--- src/rtl/display_page_sequencer.sv ---
// Rotates NUM_PAGES binary values onto one DIGITS-wide BCD field, with hold/step and a flashing alarm page.
// Latency: one clk_2Hz tick from the page value input to disp_bcd; page_idx/blank are registered.
// No backpressure: free-running tick domain. Optional macro LEADING_ZERO_BLANK_EN blanks leading zero digits.
module display_page_sequencer #(
  parameter int NUM_PAGES = 4,
  parameter int VAL_W     = 8,
  parameter int DIGITS    = 2,
  parameter int DWELL     = 6,
  parameter int FLASH_MIN = 4,
  localparam int PW       = (NUM_PAGES > 1) ? $clog2(NUM_PAGES) : 1
) (
  input  logic                       clk_2Hz,
  input  logic                       rst,
  input  logic [NUM_PAGES*VAL_W-1:0] page_vals,
  input  logic [NUM_PAGES-1:0]       page_en,
  input  logic                       hold,
  input  logic                       step,
  input  logic                       alarm,
  input  logic [PW-1:0]              alarm_page,
  output logic [PW-1:0]              page_idx,
  output logic [DIGITS*4-1:0]        disp_bcd,
  output logic                       blank,
  output logic                       over
);

  localparam int DW = (DWELL > 2) ? $clog2(DWELL) : 1;
  localparam int FW = (FLASH_MIN > 0) ? $clog2(FLASH_MIN + 1) : 1;
  localparam int RW = (VAL_W < 4) ? 4 : VAL_W;

  localparam logic [1:0] ST_ROTATE = 2'd0;
  localparam logic [1:0] ST_HOLD   = 2'd1;
  localparam logic [1:0] ST_ALARM  = 2'd2;

  localparam logic [DW-1:0] DWELL_LAST = DW'(DWELL - 1);
  localparam logic [FW-1:0] FLASH_TGT  = FW'(FLASH_MIN);
  localparam logic [PW:0]   NP         = (PW + 1)'(NUM_PAGES);

  function automatic logic [63:0] pow10(input int n);
    logic [63:0] r;
    r = 64'd1;
    for (int i = 0; i < n; i++) r = r * 64'd10;
    return r;
  endfunction

  localparam logic [63:0] MAX_VAL = pow10(DIGITS) - 64'd1;

  logic [1:0]       state_q, state_d;
  logic [PW-1:0]    page_idx_q, page_idx_d;
  logic [DW-1:0]    dwell_cnt_q, dwell_cnt_d;
  logic [FW-1:0]    flash_cnt_q, flash_cnt_d;
  logic             blank_q, blank_d;
  logic [VAL_W-1:0] snap_q, snap_d;

  logic [VAL_W-1:0] vals [NUM_PAGES];
  logic [PW-1:0]    nxt_idx;
  logic [PW-1:0]    alarm_idx;
  logic [FW-1:0]    flash_inc;
  logic [DIGITS*4-1:0] bcd;
  logic             over_c;

  // Unpack the flat page value bus into an indexable array.
  always_comb begin
    for (int p = 0; p < NUM_PAGES; p++) vals[p] = page_vals[p*VAL_W +: VAL_W];
  end

  // Next enabled page after the current one, wrapping; falls back to the current page.
  always_comb begin
    logic found;
    int   c;
    found   = 1'b0;
    nxt_idx = page_idx_q;
    for (int k = 1; k <= NUM_PAGES; k++) begin
      c = (int'(page_idx_q) + k) % NUM_PAGES;
      if (!found && page_en[PW'(c)]) begin
        found   = 1'b1;
        nxt_idx = PW'(c);
      end
    end
  end

  // Out-of-range alarm pages fall back to page 0; flash counter saturates at its target.
  always_comb begin
    alarm_idx = ({1'b0, alarm_page} >= NP) ? '0 : alarm_page;
    flash_inc = (flash_cnt_q >= FLASH_TGT) ? flash_cnt_q : flash_cnt_q + 1'b1;
  end

  // Sequencer FSM: alarm pre-empts everything, step beats dwell expiry, hold freezes the dwell count.
  always_comb begin
    state_d     = state_q;
    page_idx_d  = page_idx_q;
    dwell_cnt_d = dwell_cnt_q;
    flash_cnt_d = flash_cnt_q;
    blank_d     = blank_q;
    case (state_q)
      ST_ALARM: begin
        // flash_inc counts the ticks already spent flashing including this one, so the alarm
        // page is shown for exactly FLASH_MIN ticks on a short alarm pulse.
        blank_d     = ~blank_q;
        flash_cnt_d = flash_inc;
        if (!alarm && (flash_inc >= FLASH_TGT)) begin
          state_d     = ST_ROTATE;
          dwell_cnt_d = '0;
          blank_d     = 1'b0;
        end
      end
      default: begin
        if (alarm) begin
          state_d     = ST_ALARM;
          page_idx_d  = alarm_idx;
          flash_cnt_d = '0;
          blank_d     = 1'b1;
        end else begin
          state_d = hold ? ST_HOLD : ST_ROTATE;
          blank_d = (page_en == '0);
          if (step || (!hold && (dwell_cnt_q == DWELL_LAST))) begin
            page_idx_d  = nxt_idx;
            dwell_cnt_d = '0;
          end else if (!hold) begin
            dwell_cnt_d = dwell_cnt_q + 1'b1;
          end
        end
      end
    endcase
    snap_d = vals[page_idx_d];
  end

  // State registers with asynchronous reset.
  always_ff @(posedge clk_2Hz or posedge rst) begin
    if (rst) begin
      state_q     <= ST_ROTATE;
      page_idx_q  <= '0;
      dwell_cnt_q <= '0;
      flash_cnt_q <= '0;
      blank_q     <= 1'b0;
      snap_q      <= '0;
    end else begin
      state_q     <= state_d;
      page_idx_q  <= page_idx_d;
      dwell_cnt_q <= dwell_cnt_d;
      flash_cnt_q <= flash_cnt_d;
      blank_q     <= blank_d;
      snap_q      <= snap_d;
    end
  end

  // Decode the registered snapshot to BCD; values beyond the field saturate to all nines.
  always_comb begin
    logic [RW-1:0] rem;
    logic          lead;
    over_c = (64'(snap_q) > MAX_VAL);
    rem    = RW'(snap_q);
    bcd    = '0;
    for (int d = 0; d < DIGITS; d++) begin
      bcd[d*4 +: 4] = over_c ? 4'h9 : 4'(rem % RW'(10));
      rem           = rem / RW'(10);
    end
    lead = 1'b1;
`ifdef LEADING_ZERO_BLANK_EN
    for (int d = DIGITS - 1; d > 0; d--) begin
      if (lead && (bcd[d*4 +: 4] == 4'h0)) bcd[d*4 +: 4] = 4'hF;
      else                                 lead = 1'b0;
    end
`else
    lead = lead & 1'b0;
`endif
  end

  assign page_idx = page_idx_q;
  assign blank    = blank_q;
  assign disp_bcd = bcd;
  assign over     = over_c;

endmodule
--- config.mk ---
export PLATFORM = asap7
export DESIGN_NAME = display_page_sequencer
export DESIGN_NICKNAME = d
export VERILOG_FILES = /design/src/rtl/display_page_sequencer.sv
export SDC_FILE = /design/constraint.sdc
export NUM_CORES = 1
export LEC_CHECK = 0
export BUFFER_PORTS_ARGS = -buffer_cell BUFx4_ASAP7_75t_R
export CAP_MARGIN = 10
export CORE_ASPECT_RATIO = 0.5
export CORE_MARGIN = 2.5
export CORE_UTILIZATION = 40
export CORNER = WC
export DETAILED_ROUTE_END_ITERATION = 8
export GPL_TIMING_DRIVEN = 1
export SYNTH_ARGS = -nofsm -noshare
export SYNTH_HDL_FRONTEND = slang
export SYNTH_SLANG_ARGS = --single-unit
--- constraint.sdc ---
# times in ps, capacitances in fF
create_clock -name clk_2Hz -period 534 [get_ports clk_2Hz]
set_input_delay 26.7 -clock clk_2Hz [delete_from_list [all_inputs] [get_ports clk_2Hz]]
set_output_delay 26.7 -clock clk_2Hz [all_outputs]
set_load 3 [all_outputs]
==> Word-level counts from Yosys, hierarchy flattened <==
Index checks and enable logic that the tools add are counted.
{ "word_totals": {"inputBits": 43, "reg_bits": 19, "output_inout_bits": 12, "word_cells": 86} }
{ "classes": {"n_div": 3, "bitwise": 2, "n_reduce_logical": 14, "addsub": 6, "n_eq_ne": 5, "muxes": 42, "order_cmp": 8} }
{ "op_table": {"columns": ["cell", "n"], "rows": [
  ["2-to-1 mux 3 bit", 8],
  ["2-to-1 mux 2 bit", 10],
  ["binary-select mux 8 bit (select 2 bit)", 1],
  ["less-than comparator 2 x 4 -> 1 bit, second input constant", 4],
  ["modulo 8 x 4 -> 8 bit, second input constant", 2],
  ["2-to-1 mux 8 bit", 2],
  ["2-to-1 mux 1 bit", 15],
  [">= comparator 3 bit, second input constant", 3],
  ["binary-select mux 1 bit (select 2 bit)", 4],
  ["divider 8 x 4 -> 8 bit, second input constant", 1],
  ["> comparator 8 x 7 -> 1 bit, second input constant", 1],
  ["2-to-1 mux 4 bit", 2],
  ["adder 3 x 1 -> 3 bit, second input constant", 2],
  ["logical AND 1 bit", 5],
  ["zero test 1 bit", 5],
  ["adder 2 x 1 -> 2 bit, second input constant", 2],
  ["adder 2 bit, second input constant", 2],
  ["zero test 4 bit", 1],
  ["equality test 3 bit, second input constant", 1],
  ["inequality test 3 x 1 -> 1 bit, second input constant", 1],
  ["inverter 2 -> 3 bit", 1],
  ["AND reduction 3 bit", 1],
  ["equality test 2 bit, second input constant", 1],
  ["inequality test 2 x 1 -> 1 bit, second input constant", 1],
  ["other kinds (4)", 4]
]} }

==> Depth between registers and ports, before layout <==
Gate-level depths: netlist of run 1.
{ "logic_depth": {"depth_word": 21, "ltp_mapped": 10, "mapped_depth_nobuf": 7} }

==> Worst setup path after synthesis of run 1 <==
No wires, ideal clock.
{ "synth_path": {"path_type": "register to register", "startpoint": "reg page_idx_q[1], in the netlist page_idx[1]", "endpoint": "reg snap_q[5]", "required_ps": 496.2, "arrival_time_ps": 449.8, "stages_incl_launch_ff": 10, "synth_period_minus_slack_ps": 487.7, "n_path_buf": 2, "setup_time_ps": 37.8, "slack_ps": 46.3, "cell_sequence": "DFFASRHQNx1 INVx1 AO21x1 AO221x1 BUFx6f AOI21x1 OAI21x1 BUFx6f AOI211x1 AOI21x1"} }
{ "synth_via": {"elab_chain_cells": 21, "elab_cells_between_ends": 36, "classes_between": "4 x add/sub; 25 x mux; 1 x bitwise; 6 x reduce/logical"} }
{ "synth_lines": {"columns": ["item", "line", "source"], "rows": [
  ["from (decl)", "48", "logic [PW-1:0] page_idx_q, page_idx_d;"],
  ["from (signal assigned)", "138", "page_idx_q <= page_idx_d;"],
  ["adder 2 x 1 -> 2 bit", "73", "c = (int'(page_idx_q) + k) % NUM_PAGES;"],
  ["binary-select mux 1 bit (select 2 bit)", "74", "if (!found && page_en[PW'(c)]) begin"],
  ["2-to-1 mux 1 bit (not written as such) (2 in series)", "74", null],
  ["2-to-1 mux 1 bit", "74", null],
  ["zero test 1 bit", "74", null],
  ["logical AND 1 bit", "74", null],
  ["2-to-1 mux 1 bit", "74", null],
  ["zero test 1 bit", "74", null],
  ["[4 not listed]", null, null],
  ["2-to-1 mux 2 bit", "74", null],
  ["2-to-1 mux 2 bit", "115", "if (step || (!hold && (dwell_cnt_q == DWELL_LAST))) begin"],
  ["2-to-1 mux 2 bit", "107", "if (alarm) begin"],
  ["2-to-1 mux 2 bit *", "94", "case (state_q)"],
  ["inverter 2 -> 3 bit (not written as such) *", "124", "snap_d = vals[page_idx_d];"],
  ["binary-select mux 8 bit (select 2 bit) *", "124", null],
  ["2-to-1 mux 8 bit (not written as such) * (2 in series)", "124", null],
  ["net snap_d[5]", "52", "logic [VAL_W-1:0] snap_q, snap_d;"],
  ["to (signal assigned)", "142", "snap_q <= snap_d;"],
  ["to (decl)", "52", null]
]} }
The timed path passes the listed nets; every way through them passes the cells marked *. The select of a mux whose other input is x is not followed.
A chain may end at the register's enable or synchronous reset.

==> Worst setup path in the final report of run 1 <==
{ "layout_path": {"startpoint": "reg snap_q[3]", "endpoint": "out disp_bcd[2]"} }
{ "layout_via": {"elab_chain_cells": 2, "elab_cells_between_ends": 3, "classes_between": "1 x div; 1 x order compare; 1 x mux"} }
{ "layout_lines": {"columns": ["item", "line", "source"], "rows": [
  ["modulo 8 x 4 -> 8 bit / > comparator 8 x 7 -> 1 bit (equally long branches)", "154, 150", null],
  ["2-to-1 mux 4 bit *", "154", "bcd[d*4 +: 4] = over_c ? 4'h9 : 4'(rem % RW'(10));"],
  ["to (decl)", "21", "output logic [DIGITS*4-1:0] disp_bcd,"]
]} }
Every way passes the cells marked *; elsewhere a longest branch is shown, timed or not.

==> summary.md, run 1 <==
| Metric | Value |
|---|---|
| Largest family of logic cells by synthesized area | compound AO/OA/AOI/OAI gates |
| Max Buffers Root-to-Sink | 2 |
| Final setup violation count | 3 |
| Hold Crit Class | input port to register |
| Synth area leader | DFFASRHQNx1 |
| Syn Area/Cell | 0.119 um2 |
| Gr usage total | 5.43% |
| Root buffer cell | BUFx4 |
| Cell mode on critical path | BUFx6f |
| Die height | 12.0 um |
| DR WL M3 | 523 um |
| Initial DRC Count | 75 |
| Crit-path slowest cell | DFFASRHQNx1 |
| Most common library cell in the layout ignoring fill and taps | BUFx4 |
| Max VDD drop | 2.87 mV |
| Commonest cells after routing, fill and taps aside | 54 x BUFx4, 44 x AO21x1, 43 x AND2x2, 43 x BUFx2, 22 x INVx1 |
| Actual slew at the worst max-slew pin | 262 ps |
| First-pass GRT wire length | 1680 um |
| Critical path startpoint category | register |
| FILL cells | 548 |
| Max cap viols | 0 |
| Most used DFF post-synth | DFFASRHQNx1 |
| RD Place Congestion | 0.542 |
| M2 Wirelength | 384 um |
| Reg2reg setup slack | 23 ps |
| H-tree Lvls | 1 |
| Status | complete, but fails checks |
| Grt M3 use | 11.0% |
| Total Nets Final | 481 |
| Initial Utilization | 41.9% |
| Grt total ovfl | 0 |
| M4 Resource Use GR | 1.77% |
| ANT nets after route | 0 |
| Final hold vios | 1 |
| Largest stage delay on the critical path | 106 ps |
| FF-to-FF Start | dwell_cnt_q[2]$_DFFE_PP0P_ |
| Core area | 94.8 um2 |
| Synth area leaders | DFFASRHQNx1 18%, AO21x1 9.9%, AND2x2 9.5%, AO211x2 5.3%, AO32x1 5.0% |
| Worst-path fanout max | 6 |
| Area growth syn-to-layout | 26.6% |
| Critical Path Start | snap_q[3]$_DFF_PP0_ |
| WS Path Type | register to output port |
| Total power | 484 uW |
| Critical Path Sink Type | output port |
| Vias in the first global route | 3409 |
| TritonCTS clock tree | done |
| Fin crit period | 543 ps |
| Post-Syn Area | 39.7 um2 |
| Warnings from Yosys | 1 |
| Die X | 19.1 um |
| Synthesis-stage register bit count | 19 |
| Final period utilization | 102% |
| Delay-heaviest family, CP | compound AO/OA/AOI/OAI gates |
| CTS Buf Count | 3 |
| Data arrival time of the critical path | 516 ps |
| Hold slack | -0.546 ps |
| M2 GRT Util | 11.3% |
| Reg2reg end | snap_q[7]$_DFF_PP0_ |
| Failing checks | negative hold slack, negative setup slack |
| First-pass DRT Iterations | 4 |
| Post-detailed-route wirelength per cell | 2.18 um |
| Reg2reg path depth | 8 |
| Top-area cell type share of the netlist area | 18.1% |
| Clock transition at the registers of the reported paths | 32 ps |
| Vias after detailed routing | 3666 |
| Layout Skew | 4.85 ps |
| Ports | 55 |
| Post-route DRC | 0 |
| Slew headroom | 18.1% |
| Die area | 230 um2 |
| Cells on Worst Hold Path | 3 |
| Dpl hpwl | 801 um |
| Post-route setup TNS | -18.8 ps |
| Simple-Gate Fraction of Synth Area | 27.0% |
| Site Rows | 25 |
| GRT Max-Usage Layer | M2 |
| Pwr Density | 9620 mW/mm2 |
| Buf/Inv on CP | 2 |
| Adder-Cell Fraction of Synth Area | 0.330% |
| Max Transition Viols Final | 0 |
| # port buffers | 54 |
| Largest net degree at the start of global routing | 30 |
| Hold Path End | snap_q[4]$_DFF_PP0_ |
| Seq/Total Area, Yosys | 18.1% |
| Vias/cell | 7.53 |
| M4 WL | 86 um |
| P_leak | 0.527 uW |
| Worst Path Required | 507 ps |
| XOR/XNOR Fraction of Synth Area | 1.61% |
| Storage cell area | 7.20 um2 |
| Area occupied by multi-input gates | 29.1 um2 |
| Worst path cell trace | BUFx6f, XNOR2x2, OAI21x1, AO21x1, OR4x1, OA21x2, OA211x2, NOR2x1, BUFx6f |
| Complex-gate fraction of the synthesized area | 44.1% |
| Hold wc startpoint | page_vals[12] |
| Yosys cell types | 35 |
| Unrepaired setup endpoints after global routing | yes |
| Fmax | 1.84 GHz |
| Ys async rst share | 100% |
| ANT cells | 0 |
| TritonCTS sink count | 19 |
| Mapped Cells | 335 |
| Wirelength, routed | 1060 um |
| Worst skew pair latency | 76 ps |
| Setup ws final | -8.68 ps |
| Share of post-route cells with drive strength above 1 | 45.8% |
[final cells by class]
type	instances	share of cell area, %
inverter	25	2.26
tap	50	2.90
sequential	19	14.3
timing repair buffer	108	20.0
clock buffer	4	1.01
multi-input combinational	262	57.9
tie	19	1.65
[per-stage QoR]
step / cells / util [%] / worst slack [ps] / cell area (um2) / hold slack (ps)
finish: 487 / 53.1 / -8.68 / 50.3 / -0.546
detailed placement: 446 / 49.0 / -27.7 / 46.5 / 72.3
global route: 487 / 53.1 / -19.0 / 50.3 / 1.45
CTS: 485 / 52.8 / -8.13 / 50.1 / 0.114
floorplan: 353 / - / 46.3 / 40.5 / 27.3
global placement: 446 / 49.0 / -14.2 / 46.5 / 71.7
[flip-flops by register name, summed over array words and instances (netlist names)]
register     flops
blank            1
dwell_cnt_q      3
flash_cnt_q      3
page_idx         2
snap_q           8
state_q          2
[kinds of logic (layout without fill, tap and decap cells)]
group           Yosys count  in the layout
simple gates            119            119
xor+xnor                  4              4
flops                    19             19
compound gates          138            138
fa+ha+maj                 1              1
buf+inv                  53            137
other cells               1             19
[worst min-delay path, stage by stage]
cell and delay [ps]:
BUFx4 36, AOI221x1 23, AOI21x1 14
[power by group]
group / internal (uW) / switching [uW] / leakage (uW)
clock: 14.1 / 10.6 / 0.00919
combinational: 196 / 192 / 0.473
sequential: 55.6 / 15.4 / 0.0452
total: 266 / 218 / 0.527
[worst max path at each step]
stage / end / depth (start not counted) / slack (ps)
finish: disp_bcd[2] / 9 / -9
global route: disp_bcd[2] / 9 / -19
CTS: disp_bcd[1] / 9 / -8
detailed placement: snap_q[1]$_DFF_PP0_ / 6 / -28
global placement: snap_q[1]$_DFF_PP0_ / 6 / -14
floorplan: snap_q[5]$_DFF_PP0_ / 9 / 46
[cell usage after synthesis, types with 3 or more instances]
cell / n
AO21x1: 45
AND2x2: 43
INVx1: 25
BUFx2: 21
AND3x1: 20
DFFASRHQNx1: 19
AO32x1: 17
AOI21x1: 13
NAND2x1: 12
AND4x1: 11
AOI211x1: 11
OR3x1: 11
OA21x2: 10
AO211x2: 9
NOR2x1: 9
OAI21x1: 9
AOI221x1: 8
OR2x2: 7
BUFx6f: 4
XNOR2x2: 4
AO221x1: 3
AO22x1: 3
BUFx3: 3
OA211x2: 3
OR4x1: 3
[timing repair]
action                                  4_1_cts  5_1_grt
hold buffers                                 20        0
gates cloned                                  1        0
endpoints found under the hold margin         9        0
endpoints found under the setup margin       12       12
setup buffers                                14        2
pin swaps                                     7        4
gates resized for setup                      18        3
[routing by layer]
| metal | share of wire [%] | vias up |
|---|---|---|
| M7 | 0 | - |
| M6 | 0 | 0 |
| M5 | 6.4 | 0 |
| M4 | 8.1 | 47 |
| M3 | 49 | 206 |
| M2 | 36 | 1983 |
| M1 | - | 1430 |
No activity file was read; power rests on OpenSTA's default activity.
==> run 2, diff against run 1 <==
--- a/config.mk
+++ b/config.mk
@@ -7,12 +7,15 @@
 export LEC_CHECK = 0
 export BUFFER_PORTS_ARGS = -buffer_cell BUFx4_ASAP7_75t_R
 export CAP_MARGIN = 10
+export CELL_PAD_IN_SITES_DETAIL_PLACEMENT = 1
+export CELL_PAD_IN_SITES_GLOBAL_PLACEMENT = 2
 export CORE_ASPECT_RATIO = 0.5
 export CORE_MARGIN = 2.5
-export CORE_UTILIZATION = 40
+export CORE_UTILIZATION = 36
 export CORNER = WC
 export DETAILED_ROUTE_END_ITERATION = 8
 export GPL_TIMING_DRIVEN = 1
+export PLACE_DENSITY_LB_ADDON = 0.1
 export SYNTH_ARGS = -nofsm -noshare
 export SYNTH_HDL_FRONTEND = slang
 export SYNTH_SLANG_ARGS = --single-unit
==> summary.md, run 2 (synthesized netlist as in run 1, its figures left out) <==
| Metric | Value |
|---|---|
| Post-route setup TNS | -46.3 ps (-27.5 ps) |
| Max Transition Viols Final | 0 (unchanged) |
| Max Buffers Root-to-Sink | 2 (unchanged) |
| Actual slew at the worst max-slew pin | 185 ps (-76.7 ps) |
| Die X | 19.9 um (+4.0%) |
| Initial Utilization | 38.3% (-3.7 points) |
| ANT cells | 0 (unchanged) |
| Unrepaired setup endpoints after global routing | yes |
| Pwr Density | 9540 mW/mm2 (-0.86%) |
| Cells on Worst Hold Path | 3 (unchanged) |
| Wirelength, routed | 1170 um (+10%) |
| Commonest cells after routing, fill and taps aside | 54 x BUFx4, 49 x BUFx2, 44 x AO21x1 |
| First-pass DRT Iterations | 2 (-2) |
| Inst Count DP | 454 (+1.8%) |
| Gr usage total | 5.73% (+0.30 points) |
| Grt total ovfl | 0 (unchanged) |
| Post-route insts no fill | 494 (+1.4%) |
| Share of post-route cells with drive strength above 1 | 46.6% (+0.84 points) |
| Failing checks | negative setup slack |
| Worst skew pair latency | 77 ps (about the same) |
| P_leak | 0.536 uW (+1.7%) |
| Fin crit period | 551 ps (+8.28 ps) |
| Layout Skew | 3.44 ps (-1.40 ps) |
| Most common library cell in the layout ignoring fill and taps | BUFx4 |
| Vias after detailed routing | 3721 (+1.5%) |
| Max cap viols | 0 (unchanged) |
| TritonCTS sink count | 19 (unchanged) |
| Status | complete, but fails checks |
| Critical path startpoint category | register |
| FILL cells | 744 (+36%) |
| Data arrival time of the critical path | 524 ps (+8 ps) |
| Vias in the first global route | 3668 (+7.6%) |
| Slew headroom | 42.0% (+24 points) |
| Site Rows | 26 (+4.0%) |
| Die area | 247 um2 (+7.3%) |
| Final setup violation count | 3 (unchanged) |
| Final hold vios | 0 (-1) |
| Worst-path fanout max | 7 (+1) |
| Critical Path Sink Type | output port |
| CTS Buf Count | 3 (unchanged) |
| Dpl hpwl | 871 um (+8.7%) |
| Ports | 55 (unchanged) |
| Largest net degree at the start of global routing | 29 (-3.3%) |
| Top Registers | snap_q (8), dwell_cnt_q (3), flash_cnt_q (3) |
| Fmax | 1.82 GHz (-1.5%) |
| Core area | 104 um2 (+9.6%) |
| Reg with most FFs | snap_q |
| Vias/cell | 7.53 (about the same) |
| Hold Crit Class | input port to register |
| WS Path Type | register to output port |
| Max VDD drop | 2.73 mV (-4.9%) |
| H-tree Lvls | 1 (unchanged) |
| Max reg flops | 8 (unchanged) |
| First-pass GRT wire length | 1840 um (+9.4%) |
| Reg2reg path depth | 8 (unchanged) |
| Clock transition at the registers of the reported paths | 36 ps (+4 ps) |
| Post-detailed-route wirelength per cell | 2.38 um (+8.9%) |
| ANT nets after route | 0 (unchanged) |
| # port buffers | 54 (unchanged) |
| Setup ws final | -17.0 ps (-8.28 ps) |
| Post-route DRC | 0 (unchanged) |
| RD Place Congestion | 0.531 (-2.0%) |
| Final Core Density | 48.9% (-4.2 points) |
| Worst Path Required | 507 ps (about the same) |
| Final period utilization | 103% (+1.6 points) |
| Initial DRC Count | 96 (+28%) |
| TritonCTS clock tree | done |
| Total Nets Final | 486 (+1.0%) |
| Root buffer cell | BUFx4 |
| Die height | 12.4 um (+3.2%) |
| Area growth syn-to-layout | 27.9% |
run 2: cell types whose count changed in the layout (fill, tap and decap cells not counted), sizes merged:
cell  change
BUF       +5
run 2: cell type report:
| cell class | count | area (um2) | share of cell area (%) |
|---|---|---|---|
| flip-flops and latches | 19 | 7.20 | 14.2 |
| well taps | 52 | 1.52 | 2.98 |
| tie cells | 19 | 0.831 | 1.64 |
| repair buffers | 113 | 10.5 | 20.7 |
| multi-input cells | 262 | 29.1 | 57.3 |
| clock buffers | 4 | 0.510 | 1.00 |
| inverters | 25 | 1.15 | 2.27 |
run 2: path summary, 6_finish.rpt:
check,start,end,slack (ps)
hold reg to reg,dwell_cnt_q[1]$_DFFE_PP0P_,dwell_cnt_q[1]$_DFFE_PP0P_,88
max in group asynchronous,rst,state_q[0]$_DFFE_PP0P_,478
setup / recovery,snap_q[3]$_DFF_PP0_,disp_bcd[1],-17
hold / removal,alarm,flash_cnt_q[1]$_DFFE_PP0P_,3
min in group asynchronous,rst,snap_q[4]$_DFF_PP0_,13
setup reg to reg,page_idx[0]$_DFF_PP0_,snap_q[0]$_DFF_PP0_,33
run 2: worst max-delay path: stages, from the launching register on:
cell	delay, ps
DFFASRHQNx1	110
BUFx6f	43
XNOR2x2	48
OAI21x1	14
AO21x1	32
OR4x1	58
OA21x2	39
OA21x2	40
AOI211x1	25
BUFx4f	37
run 2: timing repair:
item,4_1_cts,5_1_grt
resized for setup,23,1
endpoints found under the setup margin,12,10
setup buffers,10,0
hold buffers,25,0
pin swaps,11,0
cloned,1,0
endpoints found under the hold margin,9,0
run 2: per-layer routing:
layer  routed length [um]  vias up  global-route usage [%]
M3                    591      172                    12.2
M4                     85       41                    2.02
M6                      0        0                       0
M1                      -     1440                       -
M7                      0        -                       0
M5                     61        0                    1.67
M2                    436     2068                    11.7
run 2: power breakdown:
part | leakage, uW | total, uW | internal [uW] | switching [uW]
Clock | 0.00919 | 25.6 | 14.1 | 11.5
Sequential | 0.0452 | 70.1 | 55.5 | 14.6
Combinational | 0.482 | 389 | 195 | 194
run 2: through the flow:
step / instance area (um2) / worst slack, ps / hold WS, ps / total power [uW]
2_1_floorplan: 40.5 / 46.3 / 27.3 / 366
3_3_place_gp: 46.9 / -19.5 / 70.6 / 427
3_5_place_dp: 46.9 / -32.8 / 71.5 / 433
4_1_cts: 50.8 / -18.4 / 1.26 / 487
5_1_grt: 50.8 / -37.0 / 3.81 / 508
6_report: 50.8 / -17.0 / 3.36 / 485
==> run 3, diff against run 2 <==
--- a/config.mk
+++ b/config.mk
@@ -15,7 +15,7 @@
 export CORNER = WC
 export DETAILED_ROUTE_END_ITERATION = 8
 export GPL_TIMING_DRIVEN = 1
-export PLACE_DENSITY_LB_ADDON = 0.1
+export PLACE_DENSITY_LB_ADDON = 0.3
 export SYNTH_ARGS = -nofsm -noshare
 export SYNTH_HDL_FRONTEND = slang
 export SYNTH_SLANG_ARGS = --single-unit
==> summary.md, run 3 (synthesized netlist as in run 1, its figures left out) <==
| Metric | Value |
|---|---|
| Status | complete, but fails checks |
| Failing checks | negative setup slack |
| Hold Path End | snap_q[5]$_DFF_PP0_ |
| Core area | 104 um2 (unchanged) |
| Storage cell area | 7.20 um2 (unchanged) |
| ANT nets after route | 0 (unchanged) |
| Clock transition at the registers of the reported paths | 32 ps (-3 ps) |
| Final Core Density | 48.8% (-0.11 points) |
| Critical path startpoint category | register |
| Hold wc startpoint | page_vals[13] |
| # port buffers | 54 (unchanged) |
| First-pass DRT Iterations | 4 (+2) |
| Data arrival time of the critical path | 517 ps (-8 ps) |
| Worst Path Required | 507 ps (about the same) |
| Die area | 247 um2 (unchanged) |
| Max Transition Viols Final | 0 (unchanged) |
| Most common library cell in the layout ignoring fill and taps | BUFx4 |
| Gr usage total | 5.54% (-0.19 points) |
| P_leak | 0.532 uW (-0.81%) |
| Reg2reg setup slack | 23 ps (-9 ps) |
| Slew headroom | 40.0% (-2.0 points) |
| Share of post-route cells with drive strength above 1 | 46.1% (-0.49 points) |
| Post-route DRC | 0 (unchanged) |
| Commonest cells after routing, fill and taps aside | 54 x BUFx4, 44 x AO21x1, 44 x BUFx2 |
| Largest net degree at the start of global routing | 20 (-31%) |
| GRT Max-Usage Layer | M3 |
| Actual slew at the worst max-slew pin | 192 ps (+6.45 ps) |
| Dpl hpwl | 888 um (+2.0%) |
| Final hold vios | 0 (unchanged) |
| Area growth syn-to-layout | 27.6% |
| Total Nets Final | 482 (-0.82%) |
| M2 GRT Util | 11.1% (-0.59 points) |
| Reg with most FFs | snap_q |
| Grt total ovfl | 0 (unchanged) |
| RD Place Congestion | 0.522 (-1.8%) |
| Fin crit period | 543 ps (-7.60 ps) |
| Hold Crit Class | input port to register |
| Vias/cell | 7.54 (+0.14%) |
| ANT cells | 0 (unchanged) |
| Reg2reg path depth | 8 (unchanged) |
| M4 Resource Use GR | 1.79% (-0.22 points) |
| Critical Path Sink Type | output port |
| Site Rows | 26 (unchanged) |
| Total power | 488 uW (+0.68%) |
| Final setup violation count | 3 (unchanged) |
| FILL cells | 759 (+2.0%) |
| Top Registers | snap_q (8), dwell_cnt_q (3), flash_cnt_q (3) |
| Setup ws final | -9.35 ps (+7.60 ps) |
| Unrepaired setup endpoints after global routing | yes |
| Worst-path fanout max | 5 (-2) |
| Ports | 55 (unchanged) |
| Wirelength, routed | 1150 um (-2.5%) |
| Final period utilization | 102% (-1.4 points) |
| Reg2reg end | snap_q[7]$_DFF_PP0_ |
| Worst skew pair latency | 76 ps (about the same) |
| Layout Skew | 4.74 ps (+1.30 ps) |
| TritonCTS sink count | 19 (unchanged) |
| Max VDD drop | 2.68 mV (-2.1%) |
| Pwr Density | 9630 mW/mm2 (+0.91%) |
| Vias after detailed routing | 3696 (-0.67%) |
| Initial Utilization | 38.3% (unchanged) |
| Root buffer cell | BUFx4 |
| Dpl ws | -40.7 ps (-7.88 ps) |
| H-tree Lvls | 1 (unchanged) |
| CTS Buf Count | 3 (unchanged) |
| Grt M3 use | 12.1% (-0.11 points) |
| WS Path Type | register to output port |
| Die X | 19.9 um (unchanged) |
| Max cap viols | 0 (unchanged) |
| Area occupied by multi-input gates | 29.3 um2 (+0.80%) |
| TritonCTS clock tree | done |
| Post-route setup TNS | -19.3 ps (+27.1 ps) |
| Post-detailed-route wirelength per cell | 2.34 um (-1.7%) |
| First-pass GRT wire length | 1800 um (-2.0%) |
| Max Buffers Root-to-Sink | 2 (unchanged) |
| Vias in the first global route | 3656 (-0.33%) |
| Die height | 12.4 um (unchanged) |
| Cells on Worst Hold Path | 3 (unchanged) |
| Critical Path Start | snap_q[3]$_DFF_PP0_ |
| FF-to-FF Start | page_idx[0]$_DFF_PP0_ |
| Max reg flops | 8 (unchanged) |
| Fmax | 1.84 GHz (+1.4%) |
| Initial DRC Count | 71 (-26%) |
## run 3: cell types whose count changed in the layout (fill, tap and decap cells not counted), sizes merged
cell	change
BUF	-4
## run 3: worst max-delay path by stage
stage,end,slack [ps]
final,disp_bcd[1],-9
after global routing,disp_bcd[2],-20
after CTS,disp_bcd[1],-12
after detailed placement,snap_q[5]$_DFF_PP0_,-41
after global placement,snap_q[1]$_DFF_PP0_,-17
after floorplan,snap_q[5]$_DFF_PP0_,46
## run 3: final cells by class
| type | count | area share, % |
|---|---|---|
| sequential | 19 | 14.2 |
| clock buffer | 4 | 1.01 |
| inverter | 25 | 2.24 |
| multi-input combinational | 262 | 57.9 |
| tie | 19 | 1.64 |
| tap | 52 | 2.99 |
| timing repair buffer | 109 | 20.0 |
## run 3: power breakdown
part,switching (uW),internal (uW)
clock,11.0,14.1
sequential,15.5,55.5
combinational,195,196
## run 3: critical path: stages, from the launching register on
cell and delay [ps]:
DFFASRHQNx1 105, BUFx6f 41, XNOR2x2 49, OAI21x1 15, AO21x1 32, OR4x1 56, OA21x2 38, OA21x2 40
AOI211x1 22, BUFx5 42
## run 3: routing by layer
metal / part of all wire [%] / routed length [um]
M7: 0 / 0
M6: 0 / 0
M5: 5.4 / 62
M4: 8.3 / 95
M3: 51 / 579
M2: 36 / 408
## run 3: metrics by stage
| stage | instances | cell area [um2] | hold WS [ps] |
|---|---|---|---|
| 2_1_floorplan | 353 | 40.5 | 27.3 |
| 3_3_place_gp | 451 | 46.8 | 71.5 |
| 3_5_place_dp | 451 | 46.8 | 71.1 |
| 4_1_cts | 483 | 50.2 | 0.812 |
| 5_1_grt | 490 | 50.7 | 0.752 |
| 6_report | 490 | 50.7 | 0.243 |
## run 3: repair_timing
action,in CTS,in global routing
setup buffers,8,7
pin swaps,5,2
hold endpoints to repair,9,0
setup endpoints to repair,12,9
resized for setup,22,2
cloned,1,0
hold buffers,19,0
